`config.mk`:
```
export PLATFORM = asap7
export DESIGN_NAME = axis_to_i2s_mc_tx
export DESIGN_NICKNAME = d
export VERILOG_FILES = /design/src/rtl/axis_to_i2s_mc_tx.sv
export SDC_FILE = /design/constraint.sdc
export NUM_CORES = 1
export LEC_CHECK = 0
export BUFFER_PORTS_ARGS = -buffer_cell BUFx2_ASAP7_75t_R
export CAP_MARGIN = 20
export CORE_UTILIZATION = 68
export CORNER = TC
export CTS_CLUSTER_SIZE = 8
export DETAILED_ROUTE_END_ITERATION = 8
export PLACE_DENSITY = 0.87
export SYNTH_ARGS = -nofsm -noshare
export SYNTH_HDL_FRONTEND = slang
export SYNTH_SLANG_ARGS = --single-unit
```
`constraint.sdc`:
```
# times in ps, capacitances in fF
create_clock -name aud_mclk -period 821 [get_ports aud_mclk]
set_input_delay 164.2 -clock aud_mclk [delete_from_list [all_inputs] [get_ports aud_mclk]]
set_output_delay 164.2 -clock aud_mclk [all_outputs]
set_load 3 [all_outputs]
```
`src/rtl/axis_to_i2s_mc_tx.sv`:
```
// rtl/axis_to_i2s_mc_tx.sv - multi-lane I2S transmitter fed by a tagged AXI-Stream sample input
// Per-channel FIFOs pop together once per frame; lanes share one SCLK/LRCLK pair.
module axis_to_i2s_mc_tx #(
    parameter int NUM_LANES  = 2,
    parameter int DATA_W     = 24,
    parameter int FIFO_DEPTH = 8,
    parameter int DIV_W      = 8,
    localparam int NUM_CH    = 2 * NUM_LANES
) (
    input  logic                 aud_mclk,
    input  logic                 aud_mrst,
    input  logic [31:0]          s_axis_aud_tdata,
    input  logic [2:0]           s_axis_aud_tid,
    input  logic                 s_axis_aud_tvalid,
    output logic                 s_axis_aud_tready,
    input  logic                 enable,
    input  logic [DIV_W-1:0]     sclk_div,
    input  logic [NUM_CH-1:0]    irq_en,
    input  logic [NUM_CH-1:0]    uflow_clr,
    output logic [NUM_CH-1:0]    uflow_status,
    output logic                 tid_err,
    output logic [NUM_CH-1:0]    fifo_empty,
    output logic                 irq,
    output logic                 lrclk_out,
    output logic                 sclk_out,
    output logic [NUM_LANES-1:0] sdata_out
);

    localparam int AW = $clog2(FIFO_DEPTH);

    typedef enum logic {ST_IDLE, ST_RUN} state_t;

    state_t              state_q, state_d;
    logic [DIV_W-1:0]    div_cnt_q, div_cnt_d;
    logic [DIV_W-1:0]    div_lat_q, div_lat_d;
    logic                sclk_q, sclk_d;
    logic                lrclk_q, lrclk_d;
    logic [5:0]          bit_cnt_q, bit_cnt_d;
    logic [31:0]         shift_q [NUM_LANES];
    logic [31:0]         shift_d [NUM_LANES];
    logic [DATA_W-1:0]   hold_q  [NUM_CH];
    logic [DATA_W-1:0]   hold_d  [NUM_CH];
    logic [DATA_W-1:0]   mem_q   [NUM_CH][FIFO_DEPTH];
    logic [DATA_W-1:0]   mem_d   [NUM_CH][FIFO_DEPTH];
    logic [AW:0]         wr_ptr_q [NUM_CH];
    logic [AW:0]         wr_ptr_d [NUM_CH];
    logic [AW:0]         rd_ptr_q [NUM_CH];
    logic [AW:0]         rd_ptr_d [NUM_CH];
    logic [NUM_CH-1:0]   uflow_q, uflow_d;
    logic                irq_q, irq_d;
    logic                tid_err_q, tid_err_d;

    logic [NUM_CH-1:0]   empty, full, push, uflow_set;
    logic                tid_ok, sel_full, accept, pop_evt;

    function automatic logic [31:0] to_slot(input logic [DATA_W-1:0] s);
        logic [31:0] slot;
        slot = '0;
        slot[31 -: DATA_W] = s;
        return slot;
    endfunction

    generate
        if (DATA_W < 32) begin : g_unused_hi
            logic unused_tdata_hi;
            assign unused_tdata_hi = ^s_axis_aud_tdata[31:DATA_W];
        end
    endgenerate

    // Input side: tready looks only at the current fill level, never at a same-cycle pop
    always_comb begin
        empty    = '0;
        full     = '0;
        push     = '0;
        sel_full = 1'b0;
        tid_ok   = ({1'b0, s_axis_aud_tid} < 4'(NUM_CH));
        for (int ch = 0; ch < NUM_CH; ch++) begin
            empty[ch] = (wr_ptr_q[ch] == rd_ptr_q[ch]);
            full[ch]  = (wr_ptr_q[ch][AW] != rd_ptr_q[ch][AW]) &&
                        (wr_ptr_q[ch][AW-1:0] == rd_ptr_q[ch][AW-1:0]);
            if (s_axis_aud_tid == 3'(ch)) sel_full = full[ch];
        end
        s_axis_aud_tready = !tid_ok || !sel_full;
        accept            = s_axis_aud_tvalid && s_axis_aud_tready;
        for (int ch = 0; ch < NUM_CH; ch++) begin
            push[ch] = accept && tid_ok && (s_axis_aud_tid == 3'(ch));
        end
        tid_err_d = tid_err_q || (accept && !tid_ok);
    end

    always_comb begin
        mem_d     = mem_q;
        uflow_set = '0;
        for (int ch = 0; ch < NUM_CH; ch++) begin
            wr_ptr_d[ch] = wr_ptr_q[ch] + {{AW{1'b0}}, push[ch]};
            rd_ptr_d[ch] = rd_ptr_q[ch] + {{AW{1'b0}}, pop_evt && !empty[ch]};
            hold_d[ch]   = hold_q[ch];
            if (push[ch]) mem_d[ch][wr_ptr_q[ch][AW-1:0]] = s_axis_aud_tdata[DATA_W-1:0];
            if (pop_evt) begin
                uflow_set[ch] = empty[ch];
                hold_d[ch]    = empty[ch] ? '0 : mem_q[ch][rd_ptr_q[ch][AW-1:0]];
            end
        end
        uflow_d = (uflow_q & ~uflow_clr) | uflow_set;
        irq_d   = |(uflow_q & irq_en);
    end

    always_comb begin
        state_d = state_q;
        case (state_q)
            ST_IDLE: if (enable)  state_d = ST_RUN;
            ST_RUN:  if (!enable) state_d = ST_IDLE;
            default:              state_d = ST_IDLE;
        endcase
    end

    // Bit clock, frame counter and per-lane shifters; shifting happens on SCLK falling events
    always_comb begin
        div_cnt_d = div_cnt_q;
        div_lat_d = div_lat_q;
        sclk_d    = sclk_q;
        lrclk_d   = lrclk_q;
        bit_cnt_d = bit_cnt_q;
        shift_d   = shift_q;
        pop_evt   = 1'b0;
        if (state_q == ST_IDLE) begin
            if (enable) begin
                div_cnt_d = '0;
                div_lat_d = sclk_div;
                sclk_d    = 1'b0;
                bit_cnt_d = 6'd63;
                lrclk_d   = bit_cnt_d[5];
            end
        end else if (!enable) begin
            div_cnt_d = '0;
            sclk_d    = 1'b0;
            lrclk_d   = 1'b0;
            bit_cnt_d = 6'd63;
            for (int l = 0; l < NUM_LANES; l++) shift_d[l] = '0;
        end else if (div_cnt_q == div_lat_q) begin
            div_cnt_d = '0;
            sclk_d    = !sclk_q;
            if (sclk_q) begin
                bit_cnt_d = bit_cnt_q + 6'd1;
                lrclk_d   = bit_cnt_d[5];
                pop_evt   = (bit_cnt_d == 6'd0);
                for (int l = 0; l < NUM_LANES; l++) begin
                    if (bit_cnt_d == 6'd1)       shift_d[l] = to_slot(hold_q[2*l]);
                    else if (bit_cnt_d == 6'd33) shift_d[l] = to_slot(hold_q[2*l+1]);
                    else                         shift_d[l] = {shift_q[l][30:0], 1'b0};
                end
            end
        end else begin
            div_cnt_d = div_cnt_q + DIV_W'(1);
        end
    end

    always_ff @(posedge aud_mclk) begin
        if (aud_mrst) begin
            state_q   <= ST_IDLE;
            div_cnt_q <= '0;
            div_lat_q <= '0;
            sclk_q    <= 1'b0;
            lrclk_q   <= 1'b0;
            bit_cnt_q <= 6'd63;
            uflow_q   <= '0;
            irq_q     <= 1'b0;
            tid_err_q <= 1'b0;
            for (int l = 0; l < NUM_LANES; l++) shift_q[l] <= '0;
            for (int ch = 0; ch < NUM_CH; ch++) begin
                wr_ptr_q[ch] <= '0;
                rd_ptr_q[ch] <= '0;
                hold_q[ch]   <= '0;
            end
        end else begin
            state_q   <= state_d;
            div_cnt_q <= div_cnt_d;
            div_lat_q <= div_lat_d;
            sclk_q    <= sclk_d;
            lrclk_q   <= lrclk_d;
            bit_cnt_q <= bit_cnt_d;
            uflow_q   <= uflow_d;
            irq_q     <= irq_d;
            tid_err_q <= tid_err_d;
            shift_q   <= shift_d;
            wr_ptr_q  <= wr_ptr_d;
            rd_ptr_q  <= rd_ptr_d;
            hold_q    <= hold_d;
        end
    end

    always_ff @(posedge aud_mclk) begin
        mem_q <= mem_d;
    end

    always_comb begin
        for (int l = 0; l < NUM_LANES; l++) sdata_out[l] = shift_q[l][31];
    end

    assign sclk_out     = sclk_q;
    assign lrclk_out    = lrclk_q;
    assign uflow_status = uflow_q;
    assign irq          = irq_q;
    assign tid_err      = tid_err_q;
    assign fifo_empty   = empty;

endmodule

```
# Word level (Yosys, flattened, before mapping)
# Index checks and enable logic that the tools add are counted.
[op_classes] addsub=10 eq_ne=22 reduce_logical=36 bitwise_logic=13 order_cmp=13 muxes=66
[op_table] cell="$bwmux W192" n=4
[op_table] cell="$mux W24" n=16
[op_table] cell="$bmux W24 S3" n=4
[op_table] cell="$demux W24 S3" n=4
[op_table] cell="$mux W64" n=3
[op_table] cell="$mux W32" n=4
[op_table] cell="$add A4 B1 Y4" n=8
[op_table] cell="$ge A4 B4 Y1 const B" n=8
[op_table] cell="$mux W8" n=4
[op_table] cell="$not A3 Y4" n=8
[op_table] cell="$mux W6" n=5
[op_table] cell="$mux W1" n=22
[op_table] cell="$logic_and A1 B1 Y1" n=19
[op_table] cell="$eq A4 B4 Y1" n=4
[op_table] cell="$lt A4 B1 Y1 const B" n=4
[op_table] cell="$eq A3 B3 Y1" n=4
[op_table] cell="$add A8 B1 Y8 const B" n=1
[op_table] cell="$and A4 B4 Y4" n=2
[op_table] cell="$eq A8 B8 Y1" n=1
[op_table] cell="$logic_not A1 Y1" n=7
[op_table] cell="$add A6 B1 Y6 const B" n=1
[op_table] cell="$eq A3 B2 Y1 const B" n=2
[op_table] cell="$eq A6 B1 Y1 const B" n=1
[op_table] cell="$eq A6 B6 Y1 const B" n=1
[op_table] cell="other kinds (15)" n=23
[word_totals] in_bits=55 ff_bits=991 word_cells=215 output_inout_bits=15

# Depth between registers and ports, before layout
# Gate-level depths: netlist of the first run.
[logic_depth] ltp_word=12 ltp_mapped=11 ltp_nobuf=6

# Worst setup path after synthesis of the first run
# No wires, ideal clock.
[synth_timing] path_type="input-to-output" startpoint="input s_axis_aud_tid[2]" endpoint="output s_axis_aud_tready" n_path_buf=0 required_time_ps=656.8 slack_ps=316.3 t_arrival_ps=340.5 stages=5 cell_sequence="OR3x1 NOR2x1 AOI22x1 NAND2x1 INVx1"
[synth_between] elab_chain_len=7 elab_cells_between_ends=12 cone_classes="order compare (1); eq/ne (3); mux (4); reduce/logical (4)"
[synth_rtl] item="start: declaration" line="13" source="input logic [2:0] s_axis_aud_tid,"
[synth_rtl] item="$logic_not A3 Y1" line="81" source="if (s_axis_aud_tid == 3'(ch)) sel_full = full[ch];"
[synth_rtl] item="$mux W1 (4 in series)" line="81"
[synth_rtl] item="$logic_not A1 Y1" line="83" source="s_axis_aud_tready = !tid_ok || !sel_full;"
[synth_rtl] item="$logic_or A1 B1 Y1 (*)" line="83"
[synth_rtl] item="end: declaration" line="15" source="output logic s_axis_aud_tready,"
# Every way passes the cells marked *; elsewhere a longest branch is shown, timed or not.

# Worst setup path after layout of the first run
[layout_timing] startpoint="register rd_ptr_q[13] in the netlist's numbering" endpoint="output s_axis_aud_tready"
[layout_between] elab_chain_len=8
[layout_rtl] item="start: declaration" line="47" source="logic [AW:0] rd_ptr_q [NUM_CH];"
[layout_rtl] item="start signal: assignment" line="187" source="rd_ptr_q <= rd_ptr_d;"
[layout_rtl] item="$eq A3 B3 Y1" line="80" source="(wr_ptr_q[ch][AW-1:0] == rd_ptr_q[ch][AW-1:0]);"
[layout_rtl] item="$logic_and A1 B1 Y1" line="79" source="full[ch] = (wr_ptr_q[ch][AW] != rd_ptr_q[ch][AW]) &&"
[layout_rtl] item="$mux W1 (4 in series)" line="81"
[layout_rtl] item="$logic_not A1 Y1" line="83"
[layout_rtl] item="$logic_or A1 B1 Y1" line="83"
# Every way passes these cells.

==> results of run 1 <==
[cells in the mapped netlist, drive strengths merged, types with 45 or more instances]
cell type  number  share of area [%]
DFFHQN        975                 42
NAND2         480                6.2
AO21          540                7.0
AND3          679                8.8
OAI21          45               0.78
OAI22          46                1.0
AO221          50                1.1
INV           678                4.4
BUF           535                6.1
OA211         398                6.9
NOR2          139                1.8
OA21          347                5.3
OR3           394                5.1
AOI21          57               0.99
[path summary, 6_finish.rpt]
| kind | startpoint | to | slack [ps] | cells past startpoint |
|---|---|---|---|---|
| worst max-delay path | rd_ptr_q[13]$_SDFF_PP0_ | s_axis_aud_tready | 167 | 6 |
| worst min-delay path | shift_q[8]$_SDFFE_PP0P_ | shift_q[8]$_SDFFE_PP0P_ | 52 | 1 |
| worst max register to register | rd_ptr_q[13]$_SDFF_PP0_ | hold_q[91]$_SDFFE_PP0P_ | 251 | 7 |
| worst min register to register | shift_q[8]$_SDFFE_PP0P_ | shift_q[8]$_SDFFE_PP0P_ | 52 | 1 |
[critical path: stages (launching register included)]
cell and delay, ps:
DFFHQNx3 117, XNOR2x1 42, AND3x1 38, AOI22x1 33, NAND2x1 67, INVx1 36
BUFx2 35
[power by group through the flow]
stage / clock (mW) / combinational (mW) / sequential, mW
after floorplan: 0 / 0.214 / 1.59
after global placement: 0 / 0.235 / 1.59
after detailed placement: 0 / 0.238 / 1.59
after CTS: 1.89 / 0.241 / 1.56
after global routing: 1.94 / 0.254 / 1.56
final: 1.89 / 0.243 / 1.56
[state kept, by name (all words and copies together) (netlist names)]
name / cells
tid_err: 1
state_q: 1
div_cnt_q: 8
lrclk_out: 1
div_lat_q: 8
wr_ptr_q: 16
rd_ptr_q: 16
uflow_status: 4
mem_q: 768
sdata_out: 2
shift_q: 46
irq: 1
bit_cnt_q: 6
hold_q: 96
sclk_out: 1
[per-layer routing]
layer / vias up / wire length (µm)
M5: 14 / 355
M3: 4094 / 7032
M7: - / 8
M6: 7 / 5
M1: 17962 / -
M4: 340 / 2621
M2: 25894 / 4947
[metrics by stage]
stage	utilization (%)	instances	worst slack (ps)	total power [mW]
after floorplan	-	5487	316.3	1.799
after global placement	66.25	5370	219.9	1.824
after detailed placement	66.25	5370	219.5	1.828
after CTS	71.38	5563	164.7	3.687
after global routing	71.47	5565	146.5	3.752
final	71.47	5565	166.9	3.693
[logic make-up after synthesis]
kind of cell | share of synthesized area, %
simple gates | 23.10
xor+xnor | 0.9137
compound gates | 23.30
buf+inv | 10.46
flops | 42.22
[cell type report]
class	count	share of cell area, %
multi-input combinational	3299	45.30
sequential	975	40.44
clock buffer	185	6.970
inverter	678	4.226
timing repair buffer	129	1.660
tap	291	1.206
clock inverter	8	0.1990
==> flow_summary.toml, run 1 <==
[floorplanning]
die_w_um = 33.47
dieArea_mm2 = 0.001120
ios = 70
core_area_um2 = 984.3
dieHeight_um = 33.47
initial_utilization_pct = 68.41
num_rows = 116

[clocking]
hold_buffers = 0
clk_pin_slew_worst_paths_ps = 10
ctsResizeCount = 0
cts.htree.levels = 4
clk_latency_ps = 119
postCtsSetupBuffers = 0
cts_buffer_depth = 3
cts_tree = "built"
cts_buffers = 139
clkSinkCount = 975
root_buffer = "BUFx8"

[finish]
layout_common_cells = "DFFHQNx1 (968), AND3x1 (679), INVx1 (675), AO21x1 (526), NAND2x1 (480)"
multiInputGateArea_um2 = 318.7
drive_gt1_share_pct = 22.18
num-fill-cells = 4585
layout_commonest_cell = "DFFHQNx1"
syn_to_final_growth_pct = 4.462
finalInstanceArea_um2 = 703.5
fin_nets = 5277
regArea_um2 = 284.5
num_antenna_cells = 0

[detailed_routing]
via_count = 48311
route.detailed.drc = 0
drt_wl_total_um = 14970
via_per_inst = 8.681
routedWlPerCell_um = 2.690
dr.first_iter.drc_count = 1349
ant_nets = 0
drt_first_pass_iters = 5

[pwr]
p_sw_share_pct = 21.61
power.density_mw_per_mm2 = 5250
leakage_nw = 717.2
p_seq_share_pct = 42.3
p_int_mw = 2.894
power_frac_comb_pct = 6.6
ir_drop_mv = 3.087
p_sw_uw = 798.1
clkPwrFrac_pct = 51.2

[critical_path]
required_ps = 657
path_max_fanout = 39
arrival_ps = 490
critPathKind = "reg -> out"
cp-start-kind = "flop"
critPathCaptureType = "output pin"

[sta]
hold_ws_ps = 51.62
slew_headroom_pct = -0.2139
finalCritPeriodShare_pct = 79.68
final.setup.tns_ps = 0
finClkSkew_ps = 13.11
period_needed_ps = 654.1
rsz0062_at_grt = "no"
slew_viol_final = 8
hold_viol_final = 0
worstMarginPinSlew_ps = 320.7
timing.fmax_mhz = 1529
setup_viol = 0

[yosys]
synthCells = 5487
yosysUniqueCellTypes = 38
async_reset_ff_share_pct = 0
ys_seq_elements = 975
avgSynthCellArea_um2 = 0.1227
yosysWarningCount = 1
synth_ff_type = "DFFHQNx1"
syn_area_um2 = 673.4
ys_seq_area_share_pct = 42.22
syn_nets = 5542

[global_routing]
top_usage_layer = "M2"
grt_pass1_vias = 42667
grt_util_all_layers_pct = 15.66
m2_usage_pct = 38.12
m3_usage_pct = 30.84
overflow = 0
grt_max_degree = 195
m4_usage_pct = 4.563
grt_pass1_wl_um = 22740

[placed_design]
dpl-instance-area_um2 = 652.2
hpwl_um = 8370
port_buffers = 61
gp_congestion = 0.5819

[hold_path]
holdCritPathClass = "reg -> reg"

[outcome]
outcome = "finished with violations"
violations = "slew limit"

[run]
max_cap_violations = 0
Power figures use the tool's default switching activity.
==> run 2: changes to the inputs <==
--- a/config.mk
+++ b/config.mk
@@ -7,11 +7,11 @@
 export LEC_CHECK = 0
 export BUFFER_PORTS_ARGS = -buffer_cell BUFx2_ASAP7_75t_R
 export CAP_MARGIN = 20
-export CORE_UTILIZATION = 68
+export CORE_UTILIZATION = 63
 export CORNER = TC
 export CTS_CLUSTER_SIZE = 8
 export DETAILED_ROUTE_END_ITERATION = 8
-export PLACE_DENSITY = 0.87
+export PLACE_DENSITY = 0.82
 export SYNTH_ARGS = -nofsm -noshare
 export SYNTH_HDL_FRONTEND = slang
 export SYNTH_SLANG_ARGS = --single-unit
==> constraint.sdc (replaced) <==
# times in ps, capacitances in fF
create_clock -name aud_mclk -period 630 [get_ports aud_mclk]
set_input_delay 126 -clock aud_mclk [delete_from_list [all_inputs] [get_ports aud_mclk]]
set_output_delay 126 -clock aud_mclk [all_outputs]
set_load 3 [all_outputs]
==> run 2 against run 1 <==
Largest cell class unchanged; highest routed layer is now M6; via count fell by 0.13%; count of clock-buffer cells in the layout unchanged; global-route usage shrank 1.1 points; setup slack worse by 130 ps; design area rose by 0.51%; sequential power rose by 30%; worst hold slack worse by 9.9 ps; critical path type unchanged; combinational power is 30% higher; the flow now finishes without violations; non-clock buffer count rose by 32; largest power group unchanged; power increased by 30%.
==> flow_summary.toml, run 2 (synthesis results as in run 1) <==
[placed_design]
port_buffers = 61
hpwl_um = 8392
gp_congestion = 0.5775
dpl-instance-area_um2 = 655.7

[clocking]
hold_buffers = 0
ctsResizeCount = 0
cts_tree = "built"
cts_buffers = 139
clkSinkCount = 975
clk_pin_slew_worst_paths_ps = 9
clk_latency_ps = 119
postCtsSetupBuffers = 0
cts_buffer_depth = 3
cts.htree.levels = 4
root_buffer = "BUFx8"

[sta]
finalCritPeriodShare_pct = 93.36
slew_headroom_pct = 8.661
worstMarginPinSlew_ps = 292.3
final.setup.tns_ps = 0
period_needed_ps = 588.2
rsz0062_at_grt = "no"
slew_viol_final = 0
hold_viol_final = 0
finClkSkew_ps = 12.70
setup_viol = 0
timing.fmax_mhz = 1700

[global_routing]
grt_pass1_vias = 41688
grt_max_degree = 194
grt_util_all_layers_pct = 14.52
grt_pass1_wl_um = 22550
overflow = 0

[critical_path]
path_max_fanout = 19
arrival_ps = 462
critPathCaptureType = "output pin"
required_ps = 504
critPathKind = "reg -> out"
cp-start-kind = "flop"

[finish]
top_register = "mem_q"
num_antenna_cells = 0
layout_common_cells = "DFFHQNx1 (968), AND3x1 (679), INVx1 (675), AO21x1 (526), NAND2x1 (480)"
top_regs = "mem_q x768, hold_q x96, shift_q x46"
largest_reg_flops = 768
drive_gt1_share_pct = 22.65
fin_nets = 5309
layout_commonest_cell = "DFFHQNx1"
syn_to_final_growth_pct = 4.990
regArea_um2 = 284.5
num-fill-cells = 5156
finalInstanceArea_um2 = 707.0
multiInputGateArea_um2 = 318.7

[floorplanning]
die_w_um = 34.69
dieHeight_um = 34.69
ios = 70
dieArea_mm2 = 0.001204
core_area_mm2 = 0.001057
initial_utilization_pct = 63.73
num_rows = 120

[detailed_routing]
dr.first_iter.drc_count = 1453
ant_nets = 0
drt_wl_total_um = 14930
via_per_inst = 8.605
routedWlPerCell_um = 2.662
via_count = 48250
route.detailed.drc = 0
drt_first_pass_iters = 5

[hold_path]
holdCritPathClass = "in -> reg"

[run]
max_cap_violations = 0

[pwr]
finalPower_mw = 4.807
ir_drop_mv = 4.973
power.density_mw_per_mm2 = 6799
leakage_nw = 725.0

[outcome]
outcome = "complete, no violations"
## run 2: final timing paths
path,slack (ps),cells after the start,to,start
setup reg to reg,146,7,mem_q[83]$_DFFE_PP_,wr_ptr_q[2]$_SDFF_PP0_
hold / removal,42,3,uflow_status[3]$_SDFF_PP0_,uflow_clr[3]
hold reg to reg,52,1,shift_q[40]$_SDFFE_PP0P_,shift_q[40]$_SDFFE_PP0P_
setup / recovery,42,6,s_axis_aud_tready,rd_ptr_q[13]$_SDFF_PP0_
## run 2: final cells by class
class | instances | share of cell area (%)
clock inverters | 8 | 0.1980
repair buffers | 161 | 2.114
multi-input cells | 3299 | 45.07
clock buffers | 185 | 6.935
flip-flops and latches | 975 | 40.23
well taps | 301 | 1.241
inverters | 678 | 4.205
## run 2: critical path, cell delays in order (launching register included)
cell      delay, ps
DFFHQNx3         94
XNOR2x1          35
AND3x1           38
AOI22x1          34
NAND2x1          69
INVx1            34
BUFx2            34
## run 2: per-layer routing
metal / wire (µm) / GRT usage, %
M5: 310 / 2.570
M2: 5235 / 36.39
M7: 0 / 0
M3: 6908 / 28.07
M6: 6 / 0
M4: 2465 / 4.187
## run 2: report_power, final
part / leakage (nW) / switching (mW) / total [mW] / internal (mW)
sequential: 215 / 0.0513 / 2.03 / 1.98
combinational: 432 / 0.146 / 0.316 / 0.170
clock: 77.9 / 0.837 / 2.46 / 1.62
total: 725 / 1.03 / 4.81 / 3.77
## run 2: metrics by stage
step           hold WS [ps]  std cells  setup WS (ps)  utilization, %
3_3_place_gp          50.97       5412          107.2           62.05
3_5_place_dp          51.35       5412          105.8           62.05
6_report              41.69       5607          41.84           66.91
2_1_floorplan         49.46       5487          201.7               -
5_1_grt               34.92       5607          26.27           66.91
4_1_cts               32.06       5605          39.34           66.82
